[src/rtl/rtio_pkg.sv]
`default_nettype none
// ============================================================================
//  Module      : rtio_pkg
//  Description : Shared constants and helpers for the real-time I/O channel
//                ports (timestamp/channel widths, occupancy-count width).
//  Revision    : 1.0 - initial release
// ============================================================================
package rtio_pkg;

    localparam int DEFAULT_TIMESTAMP_WIDTH = 64;
    localparam int DEFAULT_CHANNEL_LENGTH  = 12;

    // Bits needed to hold an occupancy value in the range 0..depth inclusive.
    function automatic int count_width(input int depth);
        return $clog2(depth + 1);
    endfunction

endpackage
`default_nettype wire

[src/rtl/timed_event_fifo.sv]
`default_nettype none
// ============================================================================
//  Module      : timed_event_fifo
//  Description : Synchronous FIFO holding {timestamp, data} events. The head
//                entry is presented combinationally from registered storage.
//                full/empty/count are registered and track the state after
//                the last edge. Flush empties the FIFO and beats push/pop.
//  Ports       : clk, reset      - clock, synchronous active-high reset
//                flush           - discard all entries
//                push, wr_data   - enqueue request (ignored when full)
//                pop             - dequeue request (ignored when empty)
//                rd_data         - head entry
//                full, empty     - registered status
//                count           - registered occupancy
//  Revision    : 1.0 - initial release
// ============================================================================
module timed_event_fifo
    import rtio_pkg::*;
#(
    parameter int WIDTH = 65,
    parameter int DEPTH = 16   // power of two, >= 2
)(
    input  logic                          clk,
    input  logic                          reset,
    input  logic                          flush,
    input  logic                          push,
    input  logic                          pop,
    input  logic [WIDTH-1:0]              wr_data,
    output logic [WIDTH-1:0]              rd_data,
    output logic                          full,
    output logic                          empty,
    output logic [count_width(DEPTH)-1:0] count
);

    localparam int PTR_W = $clog2(DEPTH);
    localparam int CNT_W = count_width(DEPTH);

    logic [WIDTH-1:0] r_mem [DEPTH];
    logic [PTR_W-1:0] r_wr_ptr;
    logic [PTR_W-1:0] r_rd_ptr;
    logic [CNT_W-1:0] w_count_next;
    logic             w_do_push;
    logic             w_do_pop;

    // full/empty come from the previous edge, so a push while full is
    // dropped even when the same cycle pops.
    assign w_do_push = push && !full  && !flush;
    assign w_do_pop  = pop  && !empty && !flush;

    always_comb begin
        w_count_next = count;
        if (flush) begin
            w_count_next = '0;
        end else if (w_do_push && !w_do_pop) begin
            w_count_next = count + CNT_W'(1);
        end else if (w_do_pop && !w_do_push) begin
            w_count_next = count - CNT_W'(1);
        end
    end

    always_ff @(posedge clk) begin
        if (reset) begin
            r_wr_ptr <= '0;
            r_rd_ptr <= '0;
            count    <= '0;
            full     <= 1'b0;
            empty    <= 1'b1;
        end else begin
            if (flush) begin
                r_wr_ptr <= '0;
                r_rd_ptr <= '0;
            end else begin
                // DEPTH is a power of two, so natural overflow wraps the pointers.
                if (w_do_push) r_wr_ptr <= r_wr_ptr + PTR_W'(1);
                if (w_do_pop)  r_rd_ptr <= r_rd_ptr + PTR_W'(1);
            end
            count <= w_count_next;
            full  <= (w_count_next == CNT_W'(DEPTH));
            empty <= (w_count_next == '0);
        end
    end

    // Storage needs no reset; occupancy tracking guards every read.
    always_ff @(posedge clk) begin
        if (w_do_push) r_mem[r_wr_ptr] <= wr_data;
    end

    assign rd_data = r_mem[r_rd_ptr];

endmodule
`default_nettype wire

[src/rtl/timed_output_port.sv]
`default_nettype none
// ============================================================================
//  Module      : timed_output_port
//  Description : Timestamp-scheduled output port. Writes addressed to
//                DEST_VAL are queued as {timestamp, data}; the head entry is
//                applied to data_out once the global counter reaches its
//                timestamp. Sticky flags report dropped and late events.
//  Ports       : clk, reset                 - clock, sync active-high reset
//                wr_en, dest_in,
//                timestamp_in, data_in      - channel write bus
//                counter                    - global timestamp
//                flush                      - discard queued events
//                clear_error                - clear sticky error flags
//                data_out                   - registered output value
//                full, empty, fifo_count    - queue status
//                overflow_error, late_error - sticky error flags
//  Revision    : 1.0 - initial release
// ============================================================================
module timed_output_port
    import rtio_pkg::*;
#(
    parameter int NUM_DATA        = 1,
    parameter int DEST_VAL        = 0,
    parameter int CHANNEL_LENGTH  = DEFAULT_CHANNEL_LENGTH,
    parameter int TIMESTAMP_WIDTH = DEFAULT_TIMESTAMP_WIDTH,
    parameter int FIFO_DEPTH      = 16
)(
    input  logic                               clk,
    input  logic                               reset,
    input  logic                               wr_en,
    input  logic [CHANNEL_LENGTH-1:0]          dest_in,
    input  logic [TIMESTAMP_WIDTH-1:0]         timestamp_in,
    input  logic [NUM_DATA-1:0]                data_in,
    input  logic [TIMESTAMP_WIDTH-1:0]         counter,
    input  logic                               flush,
    input  logic                               clear_error,
    output logic [NUM_DATA-1:0]                data_out,
    output logic                               full,
    output logic                               empty,
    output logic [count_width(FIFO_DEPTH)-1:0] fifo_count,
    output logic                               overflow_error,
    output logic                               late_error
);

    localparam int ENTRY_W = TIMESTAMP_WIDTH + NUM_DATA;

    logic                       w_accept;
    logic                       w_overflow;
    logic                       w_issue;
    logic                       w_late;
    logic [ENTRY_W-1:0]         w_head;
    logic [TIMESTAMP_WIDTH-1:0] w_head_ts;
    logic [NUM_DATA-1:0]        w_head_data;

    assign w_accept = wr_en && (dest_in == CHANNEL_LENGTH'(DEST_VAL));

    timed_event_fifo #(
        .WIDTH (ENTRY_W),
        .DEPTH (FIFO_DEPTH)
    ) u_fifo (
        .clk     (clk),
        .reset   (reset),
        .flush   (flush),
        .push    (w_accept),
        .pop     (w_issue),
        .wr_data ({timestamp_in, data_in}),
        .rd_data (w_head),
        .full    (full),
        .empty   (empty),
        .count   (fifo_count)
    );

    assign w_head_ts   = w_head[ENTRY_W-1:NUM_DATA];
    assign w_head_data = w_head[NUM_DATA-1:0];

    // A write discarded by flush is not an overflow.
    assign w_overflow = w_accept && full && !flush;

    // Plain unsigned compare: the counter is wide enough never to wrap.
    assign w_issue = !empty && (w_head_ts <= counter) && !flush;
    assign w_late  = w_issue && (w_head_ts < counter);

    always_ff @(posedge clk) begin
        if (reset) begin
            data_out       <= '0;
            overflow_error <= 1'b0;
            late_error     <= 1'b0;
        end else begin
            if (w_issue) data_out <= w_head_data;

            // A new error in the clearing cycle must not be lost.
            if (w_overflow)       overflow_error <= 1'b1;
            else if (clear_error) overflow_error <= 1'b0;

            if (w_late)           late_error <= 1'b1;
            else if (clear_error) late_error <= 1'b0;
        end
    end

endmodule
`default_nettype wire

[config.mk]
export PLATFORM = asap7
export DESIGN_NAME = timed_output_port
export DESIGN_NICKNAME = d
export VERILOG_FILES = /design/src/rtl/rtio_pkg.sv /design/src/rtl/timed_event_fifo.sv /design/src/rtl/timed_output_port.sv
export SDC_FILE = /design/constraint.sdc
export NUM_CORES = 1
export LEC_CHECK = 0
export CORE_ASPECT_RATIO = 2
export CORE_MARGIN = 2.5
export CORE_UTILIZATION = 67
export CORNER = TC
export DETAILED_ROUTE_END_ITERATION = 16
export DONT_BUFFER_PORTS = 1
export PLACE_DENSITY = 0.91
export SETUP_SLACK_MARGIN = 10.0
export SKIP_CTS_REPAIR_TIMING = 1
export SYNTH_ARGS = -nofsm -noshare
export SYNTH_HDL_FRONTEND = slang
export SYNTH_SLANG_ARGS = --single-unit
export TNS_END_PERCENT = 100
[constraint.sdc]
# times in ps, capacitances in fF
create_clock -name clk -period 1350 [get_ports clk]
set_input_delay 67.5 -clock clk [delete_from_list [all_inputs] [get_ports clk]]
set_output_delay 67.5 -clock clk [all_outputs]
set_load 1 [all_outputs]
==> summary.txt, run 1 <==
Setup path
  • Critical path class: reg2reg
  • Critical path depth: 17
  • CP max stage delay: 136 ps
  • CP top delay family: simple AND/OR/NAND/NOR gates
  • R2R Path End: u_fifo.full
  • Worst r2r path cells: 17
  • CP max FO: ~180
  • CP cell instances: BUFx6f > BUFx10 > AND2x2 > AO21x1 > AO22x1 > OR4x1 > NAND3x1 > AND4x1 > AND5x1 > AND5x2 > NAND2x1 > AO21x1 > AND2x4 > AO221x1 > OA21x2 > INVx2 > AND3x2
  • Critical path's most frequent cell: AO21x1
  • Critical path buffers and inverters: 3
  • CP Launch Type: flop
  • R2R Setup Slk: 397 ps
  • CP endpoint kind: flop
  • Arrival @ worst endpoint: 1032 ps
  • CP max stage cell: DFFHQNx3
  • Crit path required time: 1429 ps

STA
  • Final Hold Violating Endpoints: 0
  • RSZ-0062 raised after global routing: no
  • Worst rel slew slack: -27.0%
  • Worst slew pin tran: 406 ps
  • Period Utilization, post-route: roughly 70%
  • Final clock skew: 11.4 ps
  • Sum Neg Setup Slack: 0 ps
  • Fmax: 1.05 GHz
  • Min cycle time layout: 953 ps
  • Final WS setup: ~400 ps
  • Final Setup Violations: 0
  • Pins over their slew limit: 126

Finish
  • Synthesis-to-finish area growth: 1.11%
  • N_diodes: 0
  • Fill cells: between 5000 and 6000
  • Nets: 5518
  • Commonest non-fill, non-tap cell in the layout: DFFHQNx1
  • Highest-count cells in the layout ignoring fill and taps: 1058 x DFFHQNx1, 1027 x AO21x1, 677 x NOR2x1
  • Share of layout cells above drive strength 1: 24.7%

Routing
  • M2 wire length: 4910 µm
  • ANT nets after route: 0
  • M4 wire length: 2120 µm
  • Routed wire per std cell: 2.73 µm
  • DRC viols: 0
  • DRT Pass-1 Iters: 4
  • DRT iter0 DRCs: 1291
  • Via density per instance: 8.45
  • Routed wl M3: 8390 µm
  • Vias: between 40000 and 50000
  • WL final: 15700 µm

Synthesis
  • Ys async rst share: 0%
  • Synth Warn #: 1
  • Seq/Total Area, Yosys: 42.3%
  • Yosys cell types: 46
  • Syn nets: 5843
  • FF+latch count, synth: 1062
  • Netlist Area Pre-Place: between 700 and 800 µm²
  • Gate count of the mapped netlist: approximately 5700
  • Main synth FF type: DFFHQNx1
  • Avg Inst Size Synth: 0.129 µm²

Global routing
  • Vias in the first global route: 44405
  • Overall routing resource usage: around an eighth
  • Grt total ovfl: 0
  • Largest net degree at the start of global routing: 201
  • First-pass GRT wire length: between 20000 and 25000 µm

Floorplan
  • DIE AREA: 1470 µm²
  • IO Count: 156
  • Initial core utilization: 67.6%
  • Std cell rows: 172
  • Die height: 51.7 µm
  • Area of the core: 1080 µm²
  • Die width: ~28 µm

CTS
  • Maximum clock insertion buffer count: 3
  • H-tree depth: 2
  • CTS buffer count: 46
  • Root Buffer: BUFx16f
  • Clk sinks: 1062
  • CTS tree: built
  • Clk Latency, worst-skew pair: 96 ps
  • Worst-path clk slew: 21 ps

Power
  • Leakage power: 780 nW
  • Power Dens Cells: 2240 nW/µm²
  • Max IR drop VDD: roughly 1.3 mV

Hold path
  • Hold Path End: u_fifo.count[3]
  • Hold Path Depth: 3
  • Kind of path behind the tightest hold check: in2reg
  • Worst Min Path Start: flush

Flow run
  • Max cap viols: 0

Placed design
  • Routability cong.: about 0.57
  • Placed wire-length estimate: 9240 µm
  • PortBufs: 0
  • Worst slack, placed: 486 ps

Outcome
  • Failing checks: slew limit
  • Status: finished with violations
## cells in the mapped netlist (10+ instances only)
| library cell | instances | area [µm²] |
|---|---|---|
| OR2x2 | 70 | 6.12 |
| AND4x1 | 13 | 1.33 |
| XNOR2x2 | 16 | 2.57 |
| AOI21x1 | 34 | 3.97 |
| BUFx6f | 11 | 1.60 |
| NAND3x1 | 10 | 1.60 |
| AO221x1 | 13 | 1.90 |
| NAND2x1 | 567 | 49.6 |
| OA21x2 | 421 | 43.0 |
| OAI21x1 | 61 | 7.12 |
| AND3x1 | 59 | 5.16 |
| BUFx2 | 438 | 31.9 |
| AO22x1 | 97 | 12.7 |
| INVx1 | 209 | 9.14 |
| OR4x1 | 42 | 4.29 |
| AOI22x1 | 48 | 7.00 |
| BUFx3 | 40 | 3.50 |
| AND2x2 | 363 | 31.8 |
| NOR3x1 | 17 | 2.73 |
| MAJx2 | 20 | 2.62 |
| OR3x1 | 114 | 9.97 |
| NOR2x1 | 677 | 59.2 |
| AO21x1 | 1027 | 89.8 |
| OA211x2 | 215 | 25.1 |
| DFFHQNx1 | 1062 | 310 |
## per-stage QoR
step | cells | power (mW) | hold WS, ps | utilization, % | cell area [µm²]
final | 5751 | 1.66 | 5.22 | 68.3 | 740
after global routing | 5751 | 1.68 | 1.41 | 68.3 | 740
after CTS | 5679 | 1.64 | -45.0 | 67.8 | 735
after detailed placement | 5596 | 0.976 | 64.7 | 65.5 | 710
after global placement | 5596 | 0.976 | 64.8 | 65.5 | 710
after floorplan | 5697 | 0.984 | 63.6 | - | 732
## flip-flops by register name, indices dropped and copies added, names as in the netlist, named ones only
signal / count
u_fifo.r_mem: 1040
u_fifo.full: 1
u_fifo.count: 5
u_fifo.r_rd_ptr: 4
u_fifo.r_wr_ptr: 4
data_out: 1
overflow_error: 1
u_fifo.empty: 1
late_error: 1
## cells by family (layout without fill, tap and decap cells)
group	Yosys count	after routing	synth area share, %
xor gates and xnor gates	20	20	0.438
DFF	1062	1062	42.3
adders and majority gates	20	20	0.358
and+or+nand+nor	1944	1944	23.7
AOI/OAI and AO/OA	1945	1945	26.7
buffers and inverters	706	416	6.48
## how the worst max path moves through the flow
stage,startpoint,to,slack (ps)
floorplan,flop,flop,774
global placement,flop,u_fifo.full,491
detailed placement,flop,u_fifo.full,486
CTS,flop,u_fifo.full,480
global route,flop,u_fifo.full,457
finish,flop,u_fifo.full,397
## final cells by class
cell class              instances  area, µm²  area share [%]
well taps                     344       10.0            1.36
clock inverters                 6      0.539          0.0729
multi-input cells            3929        375            50.7
inverters                     211       9.43            1.27
clock buffers                  77       23.9            3.23
repair buffers                122       11.5            1.55
flip-flops and latches       1062        310            41.9
## tightest hold or removal path: cells and delay by family
kind / cells / cell delay [ps]
and+or+nand+nor: 1 / 11
AOI/OAI and AO/OA: 2 / 32
## where the power goes
part           internal, mW  leakage (nW)  switching (mW)
combinational        0.0105           517          0.0220
sequential            0.926           225        0.000202
clock                 0.392          38.5           0.308
total                  1.33           780           0.330
## layer usage
| layer | vias to the layer above | global-route usage, % | part of all wire, % |
|---|---|---|---|
| M1 | 18515 | - | - |
| M2 | 26783 | 25.6 | 31 |
| M3 | 3086 | 28.4 | 53 |
| M4 | 195 | 4.22 | 13 |
| M5 | 2 | 1.82 | 1.8 |
| M6 | 0 | 0 | 0.019 |
| M7 | - | 0 | 0 |
No activity file was read; power rests on OpenSTA's default activity.
==> inputs of run 2 (changes only) <==
--- a/config.mk
+++ b/config.mk
@@ -7,11 +7,11 @@
 export LEC_CHECK = 0
 export CORE_ASPECT_RATIO = 2
 export CORE_MARGIN = 2.5
-export CORE_UTILIZATION = 67
+export CORE_UTILIZATION = 57
 export CORNER = TC
 export DETAILED_ROUTE_END_ITERATION = 16
 export DONT_BUFFER_PORTS = 1
-export PLACE_DENSITY = 0.91
+export PLACE_DENSITY = 0.83
 export SETUP_SLACK_MARGIN = 10.0
 export SKIP_CTS_REPAIR_TIMING = 1
 export SYNTH_ARGS = -nofsm -noshare
==> constraint.sdc (replaced) <==
# times in ps, capacitances in fF
create_clock -name clk -period 832 [get_ports clk]
set_input_delay 41.6 -clock clk [delete_from_list [all_inputs] [get_ports clk]]
set_output_delay 41.6 -clock clk [all_outputs]
set_load 1 [all_outputs]
==> summary.txt, run 2 (synthesis results as in run 1) <==
Floorplan
  • Die height: 55.7 µm (+7.6%)
  • Die width: 30.3 µm (+6.9%)
  • Std cell rows: 186 (+8.1%)
  • Initial core utilization: 57.7% (-9.9 points)
  • Area of the core: 1270 µm² (+17%)
  • IO Count: 156 (unchanged)
  • DIE AREA: 1690 µm² (+15%)

STA
  • Final clock skew: 12.7 ps (+1.36 ps)
  • Final WS setup: 52.7 ps (-344 ps)
  • Worst rel slew slack: -6.01% (+21 points)
  • RSZ-0062 raised after global routing: no
  • Worst slew pin tran: 339 ps (-67.0 ps)
  • Pins over their slew limit: 86 (-32%)
  • Fmax: 1.28 GHz (+22%)
  • Sum Neg Setup Slack: 0 ps (unchanged)
  • Min cycle time layout: 779 ps (-174 ps)
  • Final Setup Violations: 0 (unchanged)
  • Period Utilization, post-route: 93.7% (+23 points)
  • Final Hold Violating Endpoints: 0 (unchanged)

Power
  • Leakage power: 804 nW (+3.0%)
  • Internal power: 2.21 mW (+66%)
  • Power Dens Cells: 3630 nW/µm² (+62%)
  • Net Sw Power: 0.542 mW (+64%)
  • Sequential share of power: 54.6% (-1.2 points)
  • Comb power frac: 2.1% (about the same)
  • Max IR drop VDD: 2.44 mV (+89%)
  • Clock share of power: 43.2% (+1.0 points)
  • Sw frac: 19.7% (-0.22 points)

Placed design
  • Routability cong.: 0.562 (-2.1%)
  • Placed wire-length estimate: 9500 µm (+2.8%)
  • DP Cell Count: 5738 (+2.5%)
  • Worst slack, placed: 103 ps (-383 ps)
  • PortBufs: 0 (unchanged)

Outcome
  • Failing checks: slew limit
  • Status: finished with violations

Finish
  • Share of layout cells above drive strength 1: 26.9% (+2.1 points)
  • Most flops, register: u_fifo.r_mem
  • Largest registers: u_fifo.r_mem: 1040 flops, u_fifo.count: 5 flops
  • Highest-count cells in the layout ignoring fill and taps: 1058 x DFFHQNx1, 1027 x AO21x1, 677 x NOR2x1
  • Fill cells: 6193 (+21%)
  • Max reg flops: 1040 (unchanged)
  • Nets: 5673 (+2.8%)
  • Commonest non-fill, non-tap cell in the layout: DFFHQNx1
  • Final Instance Count excl. Fillers: 6031 (+4.9%)
  • N_diodes: 0 (unchanged)
  • Synthesis-to-finish area growth: 3.56%

Routing
  • DRT Pass-1 Iters: 4 (unchanged)
  • Via density per instance: 8.13 (-3.8%)
  • DRC viols: 0 (unchanged)
  • DRT iter0 DRCs: 1199 (-7.1%)
  • Routed wire per std cell: 2.67 µm (-2.4%)
  • Vias: 49032 (+0.93%)
  • ANT nets after route: 0 (unchanged)
  • WL final: 16100 µm (+2.4%)

Setup path
  • Crit path required time: 911 ps (-518 ps)
  • Worst r2r path cells: 16 (-1)
  • Critical path class: reg2reg
  • CP max stage cell: DFFHQNx3
  • Critical path buffers and inverters: 2 (-1)
  • R2R Setup Slk: 53 ps (-344 ps)
  • R2R Path End: u_fifo.full
  • CP max stage delay: 109 ps (-28 ps)
  • CP Launch Type: flop
  • Critical path's most frequent cell: AO21x1
  • CP cell instances: BUFx10 > AND2x2 > AO21x1 > AO22x1 > OR4x1 > NAND3x1 > AND4x1 > AND5x1 > AND5x2 > NAND2x1 > AO21x1 > AND2x4 > AO221x1 > OA21x2 > INVx2 > AND3x2
  • Arrival @ worst endpoint: 858 ps (-174 ps)
  • CP endpoint kind: flop
  • CP top delay family: simple AND/OR/NAND/NOR gates
  • CP max FO: 163 (-8.9%)

CTS
  • CTS tree: built
  • CTS buffer count: 47 (+2.2%)
  • Worst-path clk slew: 20 ps (about the same)
  • Clk sinks: 1062 (unchanged)
  • H-tree depth: 2 (unchanged)
  • Root Buffer: BUFx16f
  • Maximum clock insertion buffer count: 3 (unchanged)
  • Clk Latency, worst-skew pair: 93 ps (-3 ps)

Flow run
  • Max cap viols: 0 (unchanged)

Hold path
  • Kind of path behind the tightest hold check: in2reg
  • Worst Min Path Start: timestamp_in[61]
  • Hold Path Depth: 3 (unchanged)
  • Hold Path End: u_fifo.r_mem[5][62]

Global routing
  • Vias in the first global route: 43769 (-1.4%)
  • Largest net degree at the start of global routing: 164 (-18%)
  • Grt total ovfl: 0 (unchanged)
  • First-pass GRT wire length: 23900 µm (+0.56%)
  • Overall routing resource usage: 10.9% (-1.6 points)
-- run 2: worst max path at each step --
| stage | start | to | slack [ps] | depth (start not counted) |
|---|---|---|---|---|
| 2_1_floorplan | flop | flop | 256 | 16 |
| 3_3_place_gp | flop | u_fifo.r_rd_ptr[3] | 109 | 15 |
| 3_5_place_dp | flop | u_fifo.r_rd_ptr[3] | 103 | 15 |
| 4_1_cts | flop | u_fifo.r_rd_ptr[2] | 103 | 15 |
| 5_1_grt | flop | u_fifo.r_rd_ptr[2] | 81 | 15 |
| 6_report | flop | u_fifo.full | 53 | 16 |
-- run 2: layer usage --
metal / global-route usage (%) / vias up / wire [µm]
M3: 24.6 / 2807 / 8450
M4: 3.61 / 194 / 1920
M7: 0 / - / 0
M6: 0 / 0 / 7
M1: - / 18828 / -
M2: 22.5 / 27201 / 5390
M5: 1.74 / 2 / 316
-- run 2: area by class of cell --
cell class | instances | area [µm²] | share of cell area (%)
Clock buffer | 80 | 25.7 | 3.39
Tap cell | 466 | 13.6 | 1.79
Timing Repair Buffer | 276 | 23.9 | 3.15
Multi-Input combinational cell | 3929 | 375 | 49.5
Clock inverter | 7 | 0.787 | 0.104
Sequential cell | 1062 | 310 | 40.9
Inverter | 211 | 9.43 | 1.24
-- run 2: tightest hold or removal path, cell delays in order --
cell,delay [ps]
BUFx2,15
BUFx2,32
OA21x2,29
-- run 2: power groups by stage --
| stage | clock [mW] | combinational [mW] | sequential (mW) |
|---|---|---|---|
| 3_3_place_gp | 0 | 0.0244 | 1.56 |
| 3_5_place_dp | 0 | 0.0248 | 1.56 |
| 5_1_grt | 1.23 | 0.0618 | 1.50 |
| 6_report | 1.19 | 0.0590 | 1.50 |
| 4_1_cts | 1.19 | 0.0248 | 1.51 |
| 2_1_floorplan | 0 | 0.0373 | 1.56 |
-- run 2: metrics by stage --
step	area, µm²	power (mW)	hold WS, ps	utilization [%]
floorplan	732	1.60	49.8	-
global placement	717	1.58	39.7	56.5
detailed placement	717	1.58	40.4	56.5
CTS	743	2.72	-71.8	58.6
global route	758	2.79	0.440	59.7
finish	758	2.75	10.4	59.7
==> inputs of run 3 (changes only) <==
==> constraint.sdc (replaced) <==
# times in ps, capacitances in fF
create_clock -name clk -period 832 [get_ports clk]
set_input_delay 41.6 -clock clk [delete_from_list [all_inputs] [get_ports clk]]
set_output_delay 41.6 -clock clk [all_outputs]
set_load 2 [all_outputs]
==> summary.txt, run 3 (synthesis results as in run 1) <==
Outcome
  • Status: finished clean

Finish
  • Most flops, register: u_fifo.r_mem
  • Max reg flops: 1040 (unchanged)
  • Share of layout cells above drive strength 1: 26.9% (+0.053 points)
  • Commonest non-fill, non-tap cell in the layout: DFFHQNx1
  • Fill cells: 6048 (-2.3%)
  • Storage element area: 310 µm² (unchanged)
  • Multi-input gate area: 375 µm² (unchanged)
  • Highest-count cells in the layout ignoring fill and taps: 1058 x DFFHQNx1, 1027 x AO21x1, 677 x NOR2x1
  • Nets: 5677 (+0.071%)
  • Largest registers: u_fifo.r_mem: 1040 flops, u_fifo.count: 5 flops
  • N_diodes: 0 (unchanged)
  • Layout Utilization: 59.9% (+0.15 points)
  • Synthesis-to-finish area growth: 3.83%

Setup path
  • CP endpoint kind: flop
  • Critical path class: reg2reg
  • CP max stage cell: DFFHQNx3
  • CP Launch Type: flop
  • CP max FO: 97 (-40%)
  • CP cell instances: BUFx10 > BUFx24 > AND2x2 > AO21x1 > AO22x1 > OR4x1 > NAND3x1 > AND4x1 > AND5x1 > AND5x2 > NAND2x1 > AO21x1 > AND2x4 > AO221x1 > OA21x2 > INVx2 > AND3x2
  • R2R Setup Slk: 50 ps (-3 ps)
  • Worst r2r path cells: 17 (+1)
  • CP max stage delay: 102 ps (-6 ps)
  • Arrival @ worst endpoint: 866 ps (+8 ps)
  • Crit path required time: 916 ps (+5 ps)
  • R2R Path End: u_fifo.full
  • Critical path's most frequent cell: AO21x1

Routing
  • WL final: 16200 µm (+0.98%)
  • DRT Pass-1 Iters: 5 (+1)
  • Routed wire per std cell: 2.69 µm (+0.91%)
  • Vias: 48830 (-0.41%)
  • ANT nets after route: 0 (unchanged)
  • DRT iter0 DRCs: 1235 (+3.0%)
  • DRC viols: 0 (unchanged)
  • Via density per instance: 8.09 (-0.48%)

Power
  • Clock share of power: 43.4% (+0.2 points)
  • Sequential share of power: 54.4% (-0.2 points)
  • Internal power: 2.20 mW (-0.65%)
  • Power Dens Cells: 3640 nW/µm² (+0.11%)
  • Leakage power: 808 nW (+0.47%)
  • Comb power frac: 2.1% (about the same)
  • Net Sw Power: 0.567 mW (+4.5%)
  • Sw frac: 20.5% (+0.82 points)
  • Max IR drop VDD: 2.38 mV (-2.3%)

Hold path
  • Worst Min Path Start: reset
  • Hold Path Depth: 4 (+1)
  • Kind of path behind the tightest hold check: in2reg
  • Hold Path End: u_fifo.count[1]

Global routing
  • Vias in the first global route: 43941 (+0.39%)
  • Grt total ovfl: 0 (unchanged)
  • First-pass GRT wire length: 24100 µm (+1.1%)
  • Overall routing resource usage: 11.0% (+0.13 points)
  • Largest net degree at the start of global routing: 161 (-1.8%)

Floorplan
  • DIE AREA: 1690 µm² (unchanged)
  • IO Count: 156 (unchanged)
  • Die height: 55.7 µm (unchanged)
  • Initial core utilization: 57.7% (unchanged)
  • Area of the core: 1270 µm² (unchanged)
  • Std cell rows: 186 (unchanged)
  • Die width: 30.3 µm (unchanged)

STA
  • Fmax: 1.28 GHz (-0.34%)
  • Final Hold Violating Endpoints: 0 (unchanged)
  • Sum Neg Setup Slack: 0 ps (unchanged)
  • Pins over their slew limit: 0 (-100%)
  • RSZ-0062 raised after global routing: no
  • Final clock skew: 11.5 ps (-1.27 ps)
  • Final Setup Violations: 0 (unchanged)
  • Period Utilization, post-route: 94.0% (+0.32 points)
  • Worst rel slew slack: 6.57% (+13 points)
  • Worst slew pin tran: 299 ps (-40.3 ps)
  • Min cycle time layout: 782 ps (+2.67 ps)

Flow run
  • Max cap viols: 0 (unchanged)

CTS
  • H-tree depth: 2 (unchanged)
  • Clk sinks: 1062 (unchanged)
  • CTS buffer count: 48 (+2.1%)
  • Root Buffer: BUFx16f
  • Worst-path clk slew: 22 ps (+2 ps)
  • Clk Latency, worst-skew pair: 96 ps (+3 ps)
  • CTS tree: built
  • Maximum clock insertion buffer count: 3 (unchanged)

Placed design
  • Routability cong.: 0.560 (-0.28%)
  • Placed wire-length estimate: 9540 µm (+0.46%)
  • PortBufs: 0 (unchanged)
## run 3: cell count changes in the layout (fill, tap and decap cells not counted), sizes merged
cell	delta
BUF	-8
CKINVDC	+3
INV	+9
## run 3: power groups by stage
stage	sequential (mW)	clock, mW	combinational [mW]
after detailed placement	1.56	0	0.0247
after CTS	1.51	1.20	0.0248
after global routing	1.50	1.24	0.0622
after global placement	1.56	0	0.0243
final	1.50	1.20	0.0594
after floorplan	1.56	0	0.0373
## run 3: worst max-delay path, delay by kind of cell (launching register included)
kind | cells | cell delay, ps
simple gates | 9 | 344
compound gates | 5 | 135
buf+inv | 3 | 111
flops | 1 | 102
## run 3: area by class of cell
type | count | share of cell area [%]
multi-input cells | 3929 | 49.3
flip-flops and latches | 1062 | 40.8
repair buffers | 279 | 3.30
clock buffers | 69 | 3.23
well taps | 466 | 1.79
inverters | 211 | 1.24
clock inverters | 19 | 0.364
## run 3: how the worst max path moves through the flow
stage / end / depth (start not counted) / start / slack, ps
2_1_floorplan: flop / 16 / flop / 256
3_5_place_dp: u_fifo.r_rd_ptr[3] / 16 / flop / 112
4_1_cts: u_fifo.r_rd_ptr[2] / 16 / flop / 110
5_1_grt: u_fifo.full / 17 / flop / 57
3_3_place_gp: u_fifo.r_rd_ptr[3] / 16 / flop / 117
6_report: u_fifo.full / 17 / flop / 50
## run 3: through the flow
stage / total power, mW / area [µm²] / std cells / hold WS (ps) / setup WS, ps
floorplan: 1.60 / 732 / 5697 / 49.8 / 256
global placement: 1.58 / 717 / 5735 / 39.7 / 117
detailed placement: 1.58 / 717 / 5735 / 40.3 / 112
CTS: 2.73 / 744 / 5823 / -74.6 / 110
global route: 2.80 / 760 / 6035 / 0.476 / 57.2
finish: 2.76 / 760 / 6035 / 7.17 / 50.1
## run 3: metal layers
| layer | track usage (%) | vias to the layer above | wire, µm |
|---|---|---|---|
| M4 | 3.35 | 206 | 1910 |
| M3 | 25.0 | 2872 | 8580 |
| M2 | 22.6 | 26916 | 5370 |
| M1 | - | 18836 | - |
| M7 | 0 | - | 0 |
| M5 | 2.03 | 0 | 370 |
| M6 | 0 | 0 | 0 |
